===== src/rtl/tmds_channel_decoder.sv =====
// tmds_channel_decoder
// Receive-side TMDS decoder for one HDMI channel in the pixel clock domain.
// Finds the 10-bit word boundary from blanking control tokens by stepping a
// bit offset through a two-word window. No external bitslip is needed.
// Decodes video bytes and {C1,C0} control, and flags data-enable.
//
// Optional build macro: TMDS_DEC_ERRCNT_EN adds o_err_count, a saturating
// count of LOCKED->SEARCH transitions.
module tmds_channel_decoder #(
  parameter int LOCK_COUNT     = 8,
  parameter int SEARCH_WINDOW  = 1024,
  parameter int UNLOCK_TIMEOUT = 4096
) (
  input  logic        clk,
  input  logic        reset,
  input  logic [9:0]  i_tmds_word,
  output logic [7:0]  o_data,
  output logic [1:0]  o_ctrl,
  output logic        o_de,
  output logic        o_locked,
  output logic [3:0]  o_slip_offset
`ifdef TMDS_DEC_ERRCNT_EN
  ,
  output logic [15:0] o_err_count
`endif
);

  localparam int MAX_A   = (LOCK_COUNT > SEARCH_WINDOW) ? LOCK_COUNT : SEARCH_WINDOW;
  localparam int MAX_CNT = (MAX_A > UNLOCK_TIMEOUT) ? MAX_A : UNLOCK_TIMEOUT;
  localparam int CNT_W   = $clog2(MAX_CNT + 1);

  localparam logic [CNT_W-1:0] LOCK_LAST   = CNT_W'(LOCK_COUNT - 1);
  localparam logic [CNT_W-1:0] SEARCH_LAST = CNT_W'(SEARCH_WINDOW - 1);
  localparam logic [CNT_W-1:0] UNLOCK_AT   = CNT_W'(UNLOCK_TIMEOUT);

  // Control tokens as they appear on the aligned word (bit0 first on wire).
  localparam logic [9:0] TOK_C00 = 10'b1101010100;
  localparam logic [9:0] TOK_C01 = 10'b0010101011;
  localparam logic [9:0] TOK_C10 = 10'b0101010100;
  localparam logic [9:0] TOK_C11 = 10'b1010101011;

  // Words ignored after a slip while the new offset works through the pipe.
  localparam logic [1:0] FLUSH_WORDS = 2'd2;

  typedef enum logic [0:0] {
    SEARCH = 1'b0,
    LOCKED = 1'b1
  } state_t;

  // Counter step that holds at full scale instead of wrapping.
  function automatic logic [CNT_W-1:0] cnt_sat_inc(input logic [CNT_W-1:0] c);
    return (&c) ? c : c + CNT_W'(1);
  endfunction

  // 16-bit event counter step, holds at 16'hFFFF.
  function automatic logic [15:0] err_sat_inc(input logic [15:0] c);
    return (&c) ? c : c + 16'd1;
  endfunction

  // Undo the TMDS transition-minimising code: optional inversion flagged by
  // bit 9, then XOR (bit 8 set) or XNOR chain between neighbouring bits.
  function automatic logic [7:0] tmds_decode(input logic [9:0] w);
    logic [7:0] d;
    logic [7:0] o;
    d    = w[9] ? ~w[7:0] : w[7:0];
    o    = '0;
    o[0] = d[0];
    for (int i = 1; i < 8; i++) begin
      o[i] = w[8] ? (d[i] ^ d[i-1]) : ~(d[i] ^ d[i-1]);
    end
    return o;
  endfunction

  logic [9:0]       word_p0;     // newest deserialized word
  logic [9:0]       word_p1;     // previous word
  logic [19:0]      win;         // two-word window the offset selects from
  logic [9:0]       slice;
  logic [9:0]       aligned_p2;  // word on the current boundary guess

  state_t           state;
  state_t           state_n;
  logic [3:0]       offset;
  logic [3:0]       offset_n;
  logic [CNT_W-1:0] tok_cnt;
  logic [CNT_W-1:0] tok_cnt_n;
  logic [CNT_W-1:0] idle_cnt;
  logic [CNT_W-1:0] idle_cnt_n;
  logic [1:0]       flush_cnt;
  logic [1:0]       flush_cnt_n;

  logic             is_tok;
  logic [1:0]       tok_val;
  logic [7:0]       data_dec;

  // Older word sits in the low half, so offset 0 selects it unshifted and
  // larger offsets borrow the leading bits of the newer word.
  assign win   = {word_p0, word_p1};
  assign slice = 10'(win >> offset);

  // Stage p0/p1: two-word capture; stage p2: boundary-aligned word.
  always_ff @(posedge clk) begin
    if (reset) begin
      word_p0    <= '0;
      word_p1    <= '0;
      aligned_p2 <= '0;
    end else begin
      word_p0    <= i_tmds_word;
      word_p1    <= word_p0;
      aligned_p2 <= slice;
    end
  end

  // Classify the aligned word as one of the four control tokens or data.
  always_comb begin
    is_tok  = 1'b1;
    tok_val = 2'b00;
    case (aligned_p2)
      TOK_C00: tok_val = 2'b00;
      TOK_C01: tok_val = 2'b01;
      TOK_C10: tok_val = 2'b10;
      TOK_C11: tok_val = 2'b11;
      default: is_tok  = 1'b0;
    endcase
  end

  assign data_dec = tmds_decode(aligned_p2);

  // Alignment FSM state and counters.
  always_ff @(posedge clk) begin
    if (reset) begin
      state     <= SEARCH;
      offset    <= '0;
      tok_cnt   <= '0;
      idle_cnt  <= '0;
      flush_cnt <= '0;
    end else begin
      state     <= state_n;
      offset    <= offset_n;
      tok_cnt   <= tok_cnt_n;
      idle_cnt  <= idle_cnt_n;
      flush_cnt <= flush_cnt_n;
    end
  end

  // Next-state logic: search for a run of tokens, slip when a window passes
  // with none, and drop lock after a long token drought.
  always_comb begin
    state_n     = state;
    offset_n    = offset;
    tok_cnt_n   = tok_cnt;
    idle_cnt_n  = idle_cnt;
    flush_cnt_n = flush_cnt;
    case (state)
      SEARCH: begin
        if (flush_cnt != 2'd0) begin
          // Words still carry the previous offset; do not count them.
          flush_cnt_n = flush_cnt - 2'd1;
        end else if (is_tok) begin
          // A token both advances the lock run and ends any idle stretch,
          // so a lock can never coincide with a slip.
          idle_cnt_n = '0;
          if (tok_cnt >= LOCK_LAST) begin
            state_n   = LOCKED;
            tok_cnt_n = '0;
          end else begin
            tok_cnt_n = cnt_sat_inc(tok_cnt);
          end
        end else begin
          tok_cnt_n = '0;
          if (idle_cnt >= SEARCH_LAST) begin
            offset_n    = (offset == 4'd9) ? 4'd0 : offset + 4'd1;
            idle_cnt_n  = '0;
            flush_cnt_n = FLUSH_WORDS;
          end else begin
            idle_cnt_n = cnt_sat_inc(idle_cnt);
          end
        end
      end
      LOCKED: begin
        if (idle_cnt >= UNLOCK_AT) begin
          // Keep the offset: the link most likely just stalled.
          state_n    = SEARCH;
          tok_cnt_n  = '0;
          idle_cnt_n = '0;
        end else if (is_tok) begin
          idle_cnt_n = '0;
        end else begin
          idle_cnt_n = cnt_sat_inc(idle_cnt);
        end
      end
      default: begin
        state_n = SEARCH;
      end
    endcase
  end

  // Stage p3: registered outputs, driven from the next state so o_locked
  // rises together with the first locked o_de/o_ctrl value.
  always_ff @(posedge clk) begin
    if (reset) begin
      o_data   <= '0;
      o_ctrl   <= '0;
      o_de     <= 1'b0;
      o_locked <= 1'b0;
    end else if (state_n == LOCKED) begin
      o_locked <= 1'b1;
      if (is_tok) begin
        o_de   <= 1'b0;
        o_ctrl <= tok_val;
        o_data <= '0;
      end else begin
        o_de   <= 1'b1;
        o_data <= data_dec;
      end
    end else begin
      o_data   <= '0;
      o_ctrl   <= '0;
      o_de     <= 1'b0;
      o_locked <= 1'b0;
    end
  end

  assign o_slip_offset = offset;

`ifdef TMDS_DEC_ERRCNT_EN
  // Count every loss of lock.
  always_ff @(posedge clk) begin
    if (reset) begin
      o_err_count <= '0;
    end else if (state == LOCKED && state_n == SEARCH) begin
      o_err_count <= err_sat_inc(o_err_count);
    end
  end
`endif

endmodule

===== config.mk =====
export PLATFORM = ihp-sg13g2
export DESIGN_NAME = tmds_channel_decoder
export DESIGN_NICKNAME = d
export VERILOG_FILES = /design/src/rtl/tmds_channel_decoder.sv
export SDC_FILE = /design/constraint.sdc
export NUM_CORES = 1
export LEC_CHECK = 0
export BUFFER_PORTS_ARGS = -buffer_cell sg13g2_buf_1
export CAP_MARGIN = 20
export CORE_MARGIN = 22
export CORE_UTILIZATION = 45
export DETAILED_ROUTE_END_ITERATION = 8
export PLACE_DENSITY_LB_ADDON = 0.25
export SYNTH_ARGS = -nofsm -noshare
export SYNTH_HDL_FRONTEND = slang
export SYNTH_SLANG_ARGS = --single-unit

===== constraint.sdc =====
create_clock -name clk -period 1.5 [get_ports clk]
set_input_delay 0.075 -clock clk [delete_from_list [all_inputs] [get_ports clk]]
set_output_delay 0.075 -clock clk [all_outputs]
set_load 0.05 [all_outputs]

==> qor.yml <==
sta:
  drv_fanout: 1
  fin_worst_skew_ns: 0.00505
  setup_tns_ns: 0
  timing.final.crit_share_pct: 87.5
  post-route-min-period_ns: 1.31
  worst_pin_slew_ns: 0.352
  relSlewSlack_pct: 86.0
  setup_viol: 0
  hold_viol_final: 0
  rsz0062_at_grt: "false"
  fmax_mhz: 762
  drv_slew: 0
routing:
  wl_metal3_mm: 4.37
  dr.pass1.iters: 4
  antenna_left: 0
  post_drt_wl_per_cell_um: 21.2
  via_count: 2878
  viasPerCell: 5.84
  drc: 0
  wl_metal4_um: 203
  first_iter_violations: 145
  wl_mm: 10.4
  metal2_length_mm: 5.85
worst_setup_path:
  startpoint_type: "flop"
  critPathMaxStageDelay_ns: 0.34
  timing.rr.start: "aligned_p2[2]"
  worst_setup_path_end_kind: "flop"
  cp.arrival_ns: 1.51
  critPathLaunch: "aligned_p2[2]"
  crit_required_ns: 1.70
  worst_path_max_delay_cell: "a221oi_1"
  worst-path-max-fanout: 8
  path_cells: "nand2b_1 -> nor4_1 -> a221oi_1 -> buf_1 -> nand3_1 -> a22oi_1"
  path_class: "flop to flop"
placed_design:
  numPortBuffers: 27
  dp_hpwl_mm: 7.95
  placedCellCount: 466
  place_congestion: 0.493
pwr:
  p_per_area_nw_per_um2: 484
  leakage_nw: 480
  irDropWorstVdd_mv: 10.4
  design_power_total_mw: 3.78
floorplan:
  dieArea_um2: 27900
  die_w_um: 167
  nWellTaps: 0
  num_rows: 32
  design.core.area_um2: 14900
  ios: 28
  start_util_pct: 45.9
  fp.dieH_um: 167
yosys:
  synth_area_um2: 6820
  ys_seq_area_share_pct: 46.0
  synth_ff_type: "dfrbpq_1"
  postSynthAreaPerCell_um2: 18.2
  yosys_register_bits: 64
  ys_types: 35
  yosys_warnings: 1
  synth_cells: 374
global_route:
  grt_pass1_vias: 2891
  overflow: 0
  antenna_found_initial: 0
  grt_max_degree: 17
  grt_pass1_wl_mm: 17.0
  grt_usage_pct: 5.24
job:
  max-cap-violations: 0
cells_and_area:
  antenna_cells: 0
  area_delta_synth_final_pct: 14.8
  fin_nets: 507
  final-instance-count-excl-fill: 493
  layout-drive-gt1-share_pct: 5.68
clock_tree:
  clockBufferDepth: 2
  cts_setup_buffers: 0
  clockRootBuffer: "buf_4"
  cts_num_sinks: 64
  cts_buffers: 17
  cts_tree: "done"
  h-tree-depth: 4
  clk_pin_slew_ns: 0.03
  insertion_delay_ns: 0.33
  cts_resized: 0
status:
  violations: "max-fanout violations"
  outcome: "finished, violations left"
min_path:
  hp-class: "input pin to flop"
  hold_start: "reset"
## sequential cells by signal, indices dropped and copies added (netlist names)
register / count
state: 1
word_p0: 10
flush_cnt: 2
o_ctrl: 2
aligned_p2: 10
word_p1: 10
o_de: 1
idle_cnt: 13
o_data: 8
o_slip_offset: 4
tok_cnt: 3
## where the power goes
part / internal, mW / switching (mW) / total [mW]
Clock: 0.801 / 0.454 / 1.26
Combinational: 0.0808 / 0.0715 / 0.152
Sequential: 2.35 / 0.0266 / 2.38
## logic make-up (layout without fill, tap and decap cells)
| logic type | after synthesis | count (layout) | share of synthesized area [%] |
|---|---|---|---|
| flops | 64 | 64 | 46.0 |
| other cells | 1 | 64 | 0.106 |
| simple gates | 177 | 177 | 23.7 |
| buf+inv | 45 | 101 | 7.64 |
| xor+xnor | 12 | 12 | 2.56 |
| compound gates | 38 | 38 | 5.80 |
| mux | 37 | 37 | 14.2 |
## layout by cell type (no fill, tap or decap), types with 10 or more instances in the layout
cell type and instances:
mux2_1 22, tiehi 64, buf_1 56, nand3_1 27
nand2b_1 11, buf_8 16, dfrbpq_1 64, inv_1 14
mux4_1 15, nor2b_1 32, xnor2_1 11, nor3_1 12
a21oi_1 12, dlygate4sd3_1 10, o21ai_1 10, nand4_1 16
nand2_1 26, nor2_1 27
## per-stage QoR
step / setup slack, ns / cell area (um^2) / utilization [%] / hold slack, ns
final: 0.187 / 7830 / 52.6 / 0.0989
after detailed placement: 0.204 / 7270 / 48.9 / 0.225
after CTS: 0.186 / 7830 / 52.6 / 0.0829
after global placement: 0.245 / 7270 / 48.9 / 0.223
after floorplan: 0.238 / 7270 / - / 0.165
after global routing: 0.0674 / 7830 / 52.6 / 0.0926
## final timing paths
| kind | endpoint | depth (start not counted) | slack [ns] |
|---|---|---|---|
| min reg2reg | word_p1[8] | 1 | 0.31 |
| max | idle_cnt[5] | 6 | 0.19 |
| min | idle_cnt[12] | 3 | 0.1 |
| max reg2reg | idle_cnt[5] | 6 | 0.19 |
## metal layers
metal | GRT usage [%] | part of all wire, %
Metal2 | 13.5 | 56
Metal3 | 8.10 | 42
Metal4 | 0 | 1.9
Metal5 | 0 | 0.067
## worst max-delay path, delay by kind of cell, from the launching register on
family,cells,cell delay (ns)
buffers and inverters,1,0.23
and+or+nand+nor,3,0.29
AOI/OAI and AO/OA,2,0.44
DFF,1,0.23
## repair_timing
action / 4_1_cts / 5_1_grt
endpoints found under the hold margin: 10 / 0
hold buffers: 10 / 0
endpoints found under the setup margin: 0 / 0
## synth_stat cells (5+ instances only)
| library cell | number | share of area, % |
|---|---|---|
| a21oi_1 | 12 | 1.6 |
| a22oi_1 | 8 | 1.3 |
| buf_1 | 9 | 0.96 |
| buf_2 | 5 | 0.67 |
| buf_4 | 8 | 1.7 |
| buf_8 | 7 | 2.4 |
| dfrbpq_1 | 64 | 46 |
| inv_1 | 14 | 1.1 |
| mux2_1 | 22 | 5.9 |
| mux4_1 | 15 | 8.4 |
| nand2_1 | 26 | 2.8 |
| nand2b_1 | 11 | 1.5 |
| nand3_1 | 27 | 3.6 |
| nand4_1 | 16 | 2.6 |
| nor2_1 | 27 | 2.9 |
| nor2b_1 | 32 | 4.3 |
| nor3_1 | 12 | 1.6 |
| nor4_1 | 6 | 0.96 |
| o21ai_1 | 10 | 1.3 |
| xnor2_1 | 11 | 2.3 |
## cell type report
class                      instances  area [um^2]
sequential                        64         3140
timing repair buffer              69          597
tie                               64          464
inverter                          15         83.5
clock buffer                      17          392
multi-input combinational        264         3150
fill                             825         7040
Note: power is estimated with default switching activity, not from simulation.
